[src/rtl/medidor_de_frecuencia_pkg.sv]
`default_nettype none
// +----------------------------------------------------------------------+
// | Module   : medidor_de_frecuencia_pkg                                 |
// | Purpose  : Shared types and constants for the frequency meter and    |
// |            its neighbours on the Nexys 3 top level (FSM encoding,    |
// |            result width, board clock, saturation helper).            |
// | Ports    : none (package)                                            |
// | Revision : 1.0 - initial release                                     |
// +----------------------------------------------------------------------+
package medidor_de_frecuencia_pkg;

  localparam int FREC_W = 8;              // result width, same scale as divider frecnum
  localparam int CNT_W  = FREC_W + 1;     // edge counter: one extra bit to hold 256
  localparam int CLK_HZ = 100_000_000;    // board clock, shared with the divider

  typedef enum logic [1:0] {
    IDLE    = 2'd0,
    MEASURE = 2'd1,
    REPORT  = 2'd2
  } estado_t;

  // The edge counter never goes past 256, so its top bit alone marks overflow.
  function automatic logic [FREC_W-1:0] saturar(input logic [CNT_W-1:0] cuenta);
    return cuenta[FREC_W] ? {FREC_W{1'b1}} : cuenta[FREC_W-1:0];
  endfunction

endpackage
`default_nettype wire

[src/rtl/medidor_de_frecuencia_sincronizador_flanco.sv]
`default_nettype none
// +----------------------------------------------------------------------+
// | Module   : sincronizador_flanco                                      |
// | Purpose  : 2-FF synchronizer plus rising-edge detector for an        |
// |            asynchronous input (signals, pushbuttons).                |
// | Ports    : clk      - system clock                                   |
// |            reset    - synchronous, active-high reset                 |
// |            async_in - asynchronous input                             |
// |            rise     - one-cycle pulse on a synchronized 0->1 change  |
// | Revision : 1.0 - initial release                                     |
// +----------------------------------------------------------------------+
module sincronizador_flanco (
  input  logic clk,
  input  logic reset,
  input  logic async_in,
  output logic rise
);

  logic s1;
  logic s2;
  logic s3;

  always_ff @(posedge clk) begin
    if (reset) begin
      s1 <= 1'b0;
      s2 <= 1'b0;
      s3 <= 1'b0;
    end else begin
      s1 <= async_in;
      s2 <= s1;
      s3 <= s2;
    end
  end

  // Combinational so the pulse lines up with the cycle s2 first goes high.
  assign rise = s2 & ~s3;

endmodule
`default_nettype wire

[src/rtl/medidor_de_frecuencia.sv]
`default_nettype none
// +----------------------------------------------------------------------+
// | Module   : medidor_de_frecuencia                                     |
// | Purpose  : Frequency meter. Counts rising edges of sig_in during a   |
// |            gate window of GATE_CYCLES clk cycles and reports the     |
// |            count saturated to 8 bits (kHz at 100 MHz / 1 ms gate).   |
// | Ports    : clk, reset (sync, active-high), start (sampled in IDLE),  |
// |            sig_in (async), busy, valid (1-cycle pulse), frec_out,    |
// |            ovf (only when MEDIDOR_OVF_EN is defined).                |
// | Options  : MEDIDOR_OVF_EN adds the ovf output.                       |
// | Revision : 1.0 - initial release                                     |
// +----------------------------------------------------------------------+
module medidor_de_frecuencia
  import medidor_de_frecuencia_pkg::*;
#(
  parameter int GATE_CYCLES = 100000,
  parameter int GATE_W      = 17
) (
  input  logic              clk,
  input  logic              reset,
  input  logic              start,
  input  logic              sig_in,
  output logic              busy,
  output logic              valid,
  output logic [FREC_W-1:0] frec_out
`ifdef MEDIDOR_OVF_EN
  ,
  output logic              ovf
`endif
);

  localparam logic [GATE_W-1:0] GATE_LAST = GATE_W'(GATE_CYCLES - 1);

  estado_t           state;
  estado_t           state_next;
  logic [GATE_W-1:0] gate_cnt;
  logic [CNT_W-1:0]  edge_cnt;
  logic [CNT_W-1:0]  edge_cnt_next;
  logic              sig_rise;
  logic              gate_done;

  sincronizador_flanco u_sync (
    .clk      (clk),
    .reset    (reset),
    .async_in (sig_in),
    .rise     (sig_rise)
  );

  assign gate_done = (gate_cnt == GATE_LAST);

  // Saturating edge count including the edge of the current cycle, so the
  // last cycle of the window is part of the reported result.
  assign edge_cnt_next = (sig_rise && !edge_cnt[FREC_W]) ? edge_cnt + CNT_W'(1) : edge_cnt;

  always_ff @(posedge clk) begin
    if (reset) state <= IDLE;
    else       state <= state_next;
  end

  always_comb begin
    state_next = state;
    case (state)
      IDLE:    if (start)     state_next = MEASURE;
      MEASURE: if (gate_done) state_next = REPORT;
      REPORT:                 state_next = IDLE;
      default:                state_next = IDLE;
    endcase
  end

  // Outputs are registered and loaded on the MEASURE->REPORT transition, so
  // valid/frec_out are seen during the REPORT cycle while busy is still high.
  always_ff @(posedge clk) begin
    if (reset) begin
      gate_cnt <= '0;
      edge_cnt <= '0;
      busy     <= 1'b0;
      valid    <= 1'b0;
      frec_out <= '0;
`ifdef MEDIDOR_OVF_EN
      ovf      <= 1'b0;
`endif
    end else begin
      valid <= 1'b0;
      case (state)
        IDLE: begin
          if (start) begin
            gate_cnt <= '0;
            edge_cnt <= '0;
            busy     <= 1'b1;
          end
        end
        MEASURE: begin
          gate_cnt <= gate_cnt + GATE_W'(1);
          edge_cnt <= edge_cnt_next;
          if (gate_done) begin
            frec_out <= saturar(edge_cnt_next);
            valid    <= 1'b1;
`ifdef MEDIDOR_OVF_EN
            ovf      <= edge_cnt_next[FREC_W];
`endif
          end
        end
        REPORT: begin
          busy <= 1'b0;
        end
        default: begin
          busy <= 1'b0;
        end
      endcase
    end
  end

endmodule
`default_nettype wire

[config.mk]
export PLATFORM = asap7
export DESIGN_NAME = medidor_de_frecuencia
export DESIGN_NICKNAME = d
export VERILOG_FILES = /design/src/rtl/medidor_de_frecuencia_pkg.sv /design/src/rtl/medidor_de_frecuencia_sincronizador_flanco.sv /design/src/rtl/medidor_de_frecuencia.sv
export SDC_FILE = /design/constraint.sdc
export NUM_CORES = 1
export LEC_CHECK = 0
export BUFFER_PORTS_ARGS = -buffer_cell BUFx2_ASAP7_75t_R
export CAP_MARGIN = 20
export CORE_ASPECT_RATIO = 0.5
export CORE_MARGIN = 0.5
export CORE_UTILIZATION = 65
export CORNER = BC
export DETAILED_ROUTE_END_ITERATION = 8
export GPL_TIMING_DRIVEN = 0
export PLACE_DENSITY = 0.89
export SKIP_CTS_REPAIR_TIMING = 1
export SLEW_MARGIN = 20
export SYNTH_ARGS = -nofsm -noshare
export SYNTH_HDL_FRONTEND = slang
export SYNTH_SLANG_ARGS = --single-unit
export TNS_END_PERCENT = 5
[constraint.sdc]
# times in ps, capacitances in fF
create_clock -name clk -period 320 [get_ports clk]
set_input_delay 48 -clock clk [delete_from_list [all_inputs] [get_ports clk]]
set_output_delay 48 -clock clk [all_outputs]
set_load 1 [all_outputs]
==> run summary, run 1 <==
Distinct cells, synth: 26
Row Count: 18
Delay-heaviest family, CP: simple AND/OR/NAND/NOR gates
Full die area: 65.4 sq um
Post-route minimum period: 224 ps
First-pass GRT wire length: 945 um
Worst Path Required: 361 ps
Logic pwr share: 0.070
Worst-path cell chain: OR5x1 > OR4x1 > OR4x1 > BUFx6f > OR4x1 > OA211x2
Skew final: 3.60 ps
Ports: 14
Synth Flop Type: DFFHQNx1
CTS sink cnt: 41
Vias in the first global route: 2159
Cells after DPL: 307
CTS tree: done
Xor/xnor cell area share of the yosys netlist: 0.0299
Pint: 255 uW
Largest family of logic cells by synthesized area: simple AND/OR/NAND/NOR gates
Slew Viols, Final: 0
Mapped Area: 32.1 sq um
Final #Nets: 282
Crit path arrival time: 265 ps
Mean routed wirelength per cell: 1.77 um
Antenna viol nets, final: 0
Leak: 0.0219 uW
GR Overflow Total: 0
# H-tree levels: 2
Sequential share of power: 0.575
Post-DP HPWL: 414 um
Final Hold Viols: 0
Final setup vio count: 0
Top-area cell type share of the netlist area: 0.372
DR vias: 2331
Worst reg-to-reg path cell count: 6
Largest net degree at the start of global routing: 14
CTS max path bufs: 2
Top-count cell post-synth: DFFHQNx1
Reg2reg start: gate_cnt[4]
Top post-synthesis cells by area: DFFHQNx1, OR3x1, OR4x1, INVx1, AOI21x1
Hold path start: sig_in
Latest clock arrival within the worst-skew pair: 41 ps
FFs w/ async S/R, synth: 0
Setup TNS: 0 ps
Post-Syn Nets: 262
Avg Vias per Cell: 7.40
Worst slew margin: 0.839
WL final: 559 um
DRT Pass-1 Iters: 3
Tcrit/Tclk final: 0.701
Worst path max stage delay: 55 ps
Worst-path clk slew: 29 ps
Die Span X: 10.9 um
Switching share of total power: 0.250
Net Sw Power: 85.1 uW
Seq/Total Area, Yosys: 0.372
Critical Path Fanout Max: 9
CP max-delay cell: DFFHQNx1
Global placement routability congestion: 0.515
Post-synthesis simple-gate area fraction: 0.317
Port bufs: 13
Worst Max-Slew Pin Slew: 51.4 ps
Synth cell count leaders: DFFHQNx1, INVx1, OR3x1
Compound-Gate Fraction of Synth Area: 0.196
CP dominant cell by count: OR4x1
Layout cell share with drive strength beyond 1: 0.305
Initial drt markers: 72
Overall Global Routing Usage: 0.113
Worst path depth: 6
Core Util, Final: 0.728
Initial core utilization: 0.669
Post-synthesis adder-cell area fraction: 0
FF/Latch Area: 12.0 sq um
DRC: 0
Reg-to-Reg End: frec_out[7]
Syn_area_per_cell: 0.125 sq um
Core Box Area: 48.0 sq um
Die span in y: 5.97 um
Hold Path Class: input port to flop
Clock tree root driver cell: BUFx2
R2R Setup Slk: 96 ps
Fillers: 270
Fmax: 4460 MHz
CP startpoint kind: flop
Clock group share of total power: 0.355
Multi-input logic area: 17.5 sq um
Synth warn: 1
CP Capture Type: flop
RSZ-0062 raised after global routing: no
Max_cap viols: 0
Post-Synthesis Cells: 258
Crit path capture: frec_out[7]
TritonCTS buffer count: 5
Total power divided by cell area: 9730 nW/um^2
Number of synthesized register bits: 41
Synth area leader: DFFHQNx1
VDD IR max: 4440 uV
Final non-filler cell total: 315
CP Buf/Inv Count: 1
Crit path launch: gate_cnt[4]
Kind of critical path: flop to flop
Run status: completed
Antenna Cells: 0
Area delta synth->final: 8.75%
-- power by group through the flow --
| stage | combinational, uW | sequential, uW | clock, uW |
|---|---|---|---|
| final | 24.0 | 196 | 121 |
| after detailed placement | 23.8 | 203 | 0 |
| after global placement | 23.3 | 203 | 0 |
| after global routing | 24.9 | 196 | 127 |
| after floorplan | 19.4 | 203 | 0 |
| after CTS | 23.8 | 195 | 121 |
-- through the flow --
step / hold WS (ps) / instance area, sq um / setup slack [ps] / total power [uW]
CTS: 15.9 / 35.0 / 97.9 / 340
floorplan: 32.8 / 32.1 / 104 / 222
detailed placement: 33.8 / 34.1 / 95.3 / 227
global placement: 33.3 / 34.1 / 94.7 / 226
global route: 14.1 / 35.0 / 90.0 / 347
finish: 16.0 / 35.0 / 95.8 / 340
-- area by class of cell --
class                   instances  area share
plain buffers                  16      0.0375
flip-flops and latches         41       0.342
well taps                      36      0.0300
multi-input cells             169       0.500
clock buffers                   7      0.0204
repair buffers                 13      0.0271
inverters                      32      0.0400
clock inverters                 1     0.00292
-- cells in the final DEF, fill, tap and decap left out --
master and n:
DFFHQNx1 41, INVx1 32, BUFx2 32, OR3x1 23
OR4x1 14, AND2x2 14, NOR2x1 13, NAND2x1 12
OA21x2 12, AO21x1 11, AOI21x1 11, OA211x2 10
AND3x1 8, AND4x1 7, OR2x2 5, XNOR2x2 5
NOR3x1 5, OAI22x1 5, OR5x1 4, OAI21x1 4
BUFx6f 2, AOI211x1 2, XOR2x2 1, AND5x1 1
AO22x1 1, OR4x2 1, BUFx12 1, INVx5 1
BUFx4f 1
-- worst min-delay path by stage --
| stage | endpoint | slack, ps | depth (start not counted) |
|---|---|---|---|
| after floorplan | u_sync.s2 | 33 | 1 |
| after global placement | u_sync.s2 | 33 | 1 |
| after detailed placement | u_sync.s2 | 34 | 1 |
| after CTS | u_sync.s1 | 16 | 2 |
| after global routing | u_sync.s1 | 14 | 2 |
| final | u_sync.s1 | 16 | 2 |
-- layer usage --
layer	vias to the layer above	GRT usage	wire length [um]
M7	-	0	0
M6	0	0	0
M5	0	0.0269	9
M4	15	0.0313	58
M3	126	0.235	286
M2	1256	0.257	204
M1	934	-	-
-- cell families (layout without fill, tap and decap cells) --
logic type,count (synthesis),in the layout
xor gates and xnor gates,6,6
buffers and inverters,48,69
AOI/OAI and AO/OA,56,56
and+or+nand+nor,107,107
DFF,41,41
-- state kept, by name (all words and copies together), names as in the netlist --
register / flops
busy: 1
edge_cnt: 9
frec_out: 8
gate_cnt: 17
state: 2
u_sync.s1: 1
u_sync.s2: 1
u_sync.s3: 1
valid: 1
(Power assumes the default switching activity.)
==> run 2: changes to the inputs <==
--- a/config.mk
+++ b/config.mk
@@ -9,11 +9,11 @@
 export CAP_MARGIN = 20
 export CORE_ASPECT_RATIO = 0.5
 export CORE_MARGIN = 0.5
-export CORE_UTILIZATION = 65
+export CORE_UTILIZATION = 60
 export CORNER = BC
 export DETAILED_ROUTE_END_ITERATION = 8
 export GPL_TIMING_DRIVEN = 0
-export PLACE_DENSITY = 0.89
+export PLACE_DENSITY = 0.84
 export SKIP_CTS_REPAIR_TIMING = 1
 export SLEW_MARGIN = 20
 export SYNTH_ARGS = -nofsm -noshare
==> constraint.sdc (replaced) <==
# times in ps, capacitances in fF
create_clock -name clk -period 231 [get_ports clk]
set_input_delay 34.65 -clock clk [delete_from_list [all_inputs] [get_ports clk]]
set_output_delay 34.65 -clock clk [all_outputs]
set_load 1 [all_outputs]
==> run 2 against run 1 <==
Utilization is 5.9 points lower; die area rose by 7.2%; highest routed layer unchanged; via count rose by 1.5%; largest cell class unchanged; sequential share of layout area is 0.23 points lower; cell area is 0.67% higher; clock skew up 0.15 ps; flip-flop and latch count stayed put; maximum frequency about the same; combinational power is 39% higher.
==> run summary, run 2 (synthesis gave the netlist of run 1 again) <==
Crit path arrival time: 266 ps (about the same)
Layout cell share with drive strength beyond 1: 0.305 (unchanged)
Leak: 0.0221 uW (+0.90%)
Worst Max-Slew Pin Slew: 49.5 ps (-1.95 ps)
CP Capture Type: flop
CTS sink cnt: 41 (unchanged)
Logic pwr share: 0.067 (-0.003)
Post-route minimum period: 224 ps (-0.194 ps)
Antenna viol nets, final: 0 (unchanged)
Sequential share of power: 0.542 (-0.033)
DP Area: 34.2 sq um (+0.17%)
Global placement routability congestion: 0.521 (+1.1%)
Switching share of total power: 0.239 (-0.0113)
Final Hold Viols: 0 (unchanged)
Total power divided by cell area: 14200 nW/um^2 (+46%)
VDD IR max: 7330 uV (+65%)
Die span in y: 6.18 um (+3.4%)
First-pass GRT wire length: 892 um (-5.6%)
Pint: 380 uW (+49%)
Initial drt markers: 67 (-6.9%)
Reg2reg start: gate_cnt[4]
Mean routed wirelength per cell: 1.77 um (-0.28%)
Skew final: 3.75 ps (+0.145 ps)
FF/Latch Area: 12.0 sq um (unchanged)
Reg-to-Reg End: frec_out[7]
Post-DP HPWL: 407 um (-1.7%)
Fin area: 35.2 sq um (+0.67%)
Fillers: 287 (+6.3%)
Worst reg-to-reg path cell count: 6 (unchanged)
RSZ-0062 raised after global routing: no
Core Box Area: 52.6 sq um (+9.6%)
Area delta synth->final: 9.48%
Antenna Cells: 0 (unchanged)
Final #Nets: 282 (unchanged)
Max FFs per register: 17 (unchanged)
CP startpoint kind: flop
CTS max path bufs: 2 (unchanged)
WL final: 561 um (+0.36%)
DRT Pass-1 Iters: 2 (-1)
Setup TNS: 0 ps (unchanged)
Port bufs: 13 (unchanged)
DR vias: 2366 (+1.5%)
DRC: 0 (unchanged)
Worst-path clk slew: 28 ps (about the same)
Latest clock arrival within the worst-skew pair: 41 ps (about the same)
Slew Viols, Final: 0 (unchanged)
Tcrit/Tclk final: 0.970 (+0.269)
Run status: completed
Final setup vio count: 0 (unchanged)
Fmax: 4460 MHz (about the same)
Worst Path Required: 273 ps (-88 ps)
Commonest non-fill, non-tap cell in the layout: DFFHQNx1
Hold_ws: 2.93 ps (-13.1 ps)
Clock tree root driver cell: BUFx2
Avg Vias per Cell: 7.46 (+0.86%)
Row Count: 19 (+1)
R2R Setup Slk: 7 ps (-89 ps)
Worst slew margin: 0.845 (+0.00609)
Multi-input logic area: 17.5 sq um (unchanged)
Clock group share of total power: 0.391 (+0.036)
Largest Register: gate_cnt
Ports: 14 (unchanged)
Overall Global Routing Usage: 0.103 (-0.0104)
Max_cap viols: 0 (unchanged)
Crit path launch: gate_cnt[4]
Vias in the first global route: 2092 (-3.1%)
Full die area: 70.1 sq um (+7.2%)
Largest net degree at the start of global routing: 14 (unchanged)
Most frequent cells in the layout: DFFHQNx1, INVx1, BUFx2
Critical Path Fanout Max: 9 (unchanged)
Kind of critical path: flop to flop
TritonCTS buffer count: 5 (unchanged)
Net Sw Power: 119 uW (+40%)
Initial core utilization: 0.611 (-0.0586)
Crit path capture: frec_out[7]
CTS tree: done
Top Registers: gate_cnt (17), edge_cnt (9), frec_out (8)
GR Overflow Total: 0 (unchanged)
Hold Path Class: input port to flop
Die Span X: 11.4 um (+3.7%)
# H-tree levels: 2 (unchanged)
==> run 2: cell types whose count changed in the layout (fill, tap and decap cells not counted) <==
| cell | previous run | this run |
|---|---|---|
| BUFx12 | 1 | 0 |
| BUFx24 | 0 | 1 |
| INVx3 | 0 | 1 |
| INVx5 | 1 | 0 |
==> run 2: through the flow <==
step           total power (uW)  instances  worst slack [ps]  utilization
2_1_floorplan               308        258              15.2            -
3_3_place_gp                314        309              6.36        0.650
3_5_place_dp                314        309              6.09        0.650
4_1_cts                     500        317              8.52        0.669
5_1_grt                     508        317              2.31        0.669
6_report                    499        317              6.99        0.669
==> run 2: area by class of cell <==
| type | count | area share |
|---|---|---|
| timing repair buffer | 13 | 0.0269 |
| sequential | 41 | 0.340 |
| clock buffer | 7 | 0.0261 |
| tap | 38 | 0.0315 |
| inverter | 32 | 0.0398 |
| clock inverter | 1 | 0.00207 |
| multi-input combinational | 169 | 0.497 |
| buffer | 16 | 0.0373 |
==> run 2: worst min path at each step <==
stage | start | to | cells past startpoint
floorplan | u_sync.s1 | u_sync.s2 | 1
global placement | u_sync.s1 | u_sync.s2 | 1
detailed placement | u_sync.s1 | u_sync.s2 | 1
CTS | sig_in | u_sync.s1 | 2
global route | sig_in | u_sync.s1 | 2
finish | sig_in | u_sync.s1 | 2
==> run 2: power by group through the flow <==
stage	Combinational, uW	Clock (uW)	Sequential (uW)
after floorplan	26.8	0	281
after global placement	32.7	0	281
after detailed placement	32.9	0	281
after CTS	33.0	196	271
after global routing	34.3	202	271
final	33.3	195	271
==> run 2: per-layer routing <==
metal  part of all wire  GRT usage  routed length, um
M6                    0          0                  0
M4                0.098     0.0218                 55
M7                    0          0                  0
M2                 0.37      0.227                208
M3                 0.52      0.227                289
M5                0.012     0.0219                  7
==> run 2: critical path, stage by stage, from the launching register on <==
cell,delay [ps]
DFFHQNx1,56
OR5x1,40
OR4x1,31
OR4x1,27
BUFx6f,17
OR4x1,26
OA211x2,25
==> run 3: changes to the inputs <==
--- a/config.mk
+++ b/config.mk
@@ -13,7 +13,7 @@
 export CORNER = BC
 export DETAILED_ROUTE_END_ITERATION = 8
 export GPL_TIMING_DRIVEN = 0
-export PLACE_DENSITY = 0.84
+export PLACE_DENSITY = 0.83
 export SKIP_CTS_REPAIR_TIMING = 1
 export SLEW_MARGIN = 20
 export SYNTH_ARGS = -nofsm -noshare
==> run 3 against run 2 <==
Clock-buffer cell count decreased by 1; cell count decreased by 0.32%; flip-flop and latch count unchanged; register-to-register slack about the same; cell area decreased by 0.91%; total power decreased by 9.3%; utilization decreased by 0.61 points; non-clock buffer count unchanged; critical path depth unchanged; sequential share of layout area increased by 0.31 points.
==> run summary, run 3 (synthesis gave the netlist of run 1 again) <==
Run status: completed
M3 usage in global routing: 0.218 (-0.00835)
Antenna viol nets, final: 0 (unchanged)
WL final: 544 um (-3.0%)
Max_cap viols: 0 (unchanged)
TritonCTS buffer count: 5 (unchanged)
Hold Path Class: input port to flop
Gr busiest metal: M2
Final setup vio count: 0 (unchanged)
Tcrit/Tclk final: 0.969 (-0.00122)
Max FFs per register: 17 (unchanged)
Commonest non-fill, non-tap cell in the layout: DFFHQNx1
Mean routed wirelength per cell: 1.72 um (-2.7%)
DP Area: 34.2 sq um (unchanged)
Final Hold Viols: 0 (unchanged)
Core Box Area: 52.6 sq um (unchanged)
Latest clock arrival within the worst-skew pair: 40 ps (about the same)
CP startpoint kind: flop
Worst slew margin: 0.847 (+0.00166)
Worst Path Required: 273 ps (about the same)
Kind of critical path: flop to flop
Skew final: 3.81 ps (+0.0661 ps)
CTS sink cnt: 41 (unchanged)
CTS tree: done
First-pass GRT wire length: 902 um (+1.1%)
Avg Vias per Cell: 7.25 (-2.8%)
Port bufs: 13 (unchanged)
Area delta synth->final: 8.48%
Ports: 14 (unchanged)
CP Capture Type: flop
GR Overflow Total: 0 (unchanged)
Row Count: 19 (unchanged)
VDD IR max: 6550 uV (-11%)
Layout cell share with drive strength beyond 1: 0.302 (-0.00250)
Global placement routability congestion: 0.504 (-3.2%)
Post-route minimum period: 224 ps (-0.282 ps)
Slew Viols, Final: 0 (unchanged)
Full die area: 70.1 sq um (unchanged)
DRT Pass-1 Iters: 3 (+1)
Largest net degree at the start of global routing: 13 (-1)
DRC: 0 (unchanged)
Setup TNS: 0 ps (unchanged)
Fillers: 288 (+0.35%)
Worst Max-Slew Pin Slew: 49.0 ps (-0.532 ps)
Fmax: 4470 MHz (+0.13%)
Antenna Cells: 0 (unchanged)
Post-DP HPWL: 406 um (-0.27%)
Total power divided by cell area: 13000 nW/um^2 (-8.4%)
Clock tree root driver cell: BUFx2
Initial drt markers: 47 (-30%)
M4 Usage GRT: 0.0300 (+0.00824)
DR vias: 2292 (-3.1%)
Overall Global Routing Usage: 0.104 (+0.00158)
Most frequent cells in the layout: DFFHQNx1, INVx1, BUFx2
Initial core utilization: 0.611 (unchanged)
Critical Path Fanout Max: 9 (unchanged)
Leak: 0.0217 uW (-1.4%)
Worst-path clk slew: 28 ps (about the same)
RSZ-0062 raised after global routing: no
Fin area: 34.9 sq um (-0.91%)
Top Registers: gate_cnt (17), edge_cnt (9), frec_out (8)
# H-tree levels: 2 (unchanged)
Crit path arrival time: 266 ps (about the same)
Largest Register: gate_cnt
CTS max path bufs: 2 (unchanged)
M2 Track Usage GR: 0.236 (+0.00891)
Die Span X: 11.4 um (unchanged)
Vias in the first global route: 2115 (+1.1%)
Final #Nets: 282 (unchanged)
Die span in y: 6.18 um (unchanged)
-- run 3: worst max-delay path, stage by stage (launching register included) --
cell	delay, ps
DFFHQNx1	56
OR5x1	40
OR4x1	31
OR4x1	27
BUFx6f	17
OR4x1	26
OA211x2	26
-- run 3: metal layers --
layer / wire length, um / share of wire
M2: 218 / 0.40
M3: 272 / 0.50
M4: 45 / 0.083
M5: 8 / 0.015
M6: 0 / 0
M7: 0 / 0
-- run 3: final timing paths --
check                            startpoint          end  slack (ps)  cells past startpoint
worst max-delay path            gate_cnt[2]  frec_out[7]           7                      6
worst min-delay path                 sig_in    u_sync.s1           5                      2
worst max register to register  gate_cnt[2]  frec_out[7]           7                      6
worst min register to register    u_sync.s1    u_sync.s2          31                      1
-- run 3: area by class of cell --
| type | count | area, sq um | share of cell area |
|---|---|---|---|
| Multi-Input combinational cell | 169 | 17.5 | 0.501 |
| Sequential cell | 41 | 12.0 | 0.343 |
| Inverter | 32 | 1.40 | 0.0401 |
| Buffer | 16 | 1.31 | 0.0376 |
| Tap cell | 38 | 1.11 | 0.0318 |
| Timing Repair Buffer | 13 | 0.948 | 0.0272 |
| Clock buffer | 6 | 0.598 | 0.0171 |
| Clock inverter | 1 | 0.0729 | 0.00209 |
-- run 3: where the power goes --
part	total, uW	switching, uW	internal, uW
combinational	33.1	21.0	12.0
sequential	271	2.50	268
clock	149	88.3	61.1
-- run 3: stage by stage --
stage | util | std cells | setup WS, ps | hold slack (ps) | power [uW]
2_1_floorplan | - | 258 | 15.2 | 32.8 | 308
3_3_place_gp | 0.650 | 309 | 5.93 | 32.8 | 314
3_5_place_dp | 0.650 | 309 | 6.50 | 33.5 | 314
4_1_cts | 0.663 | 316 | 10.2 | 4.05 | 453
5_1_grt | 0.663 | 316 | 4.26 | 2.46 | 463
6_report | 0.663 | 316 | 7.27 | 5.00 | 453
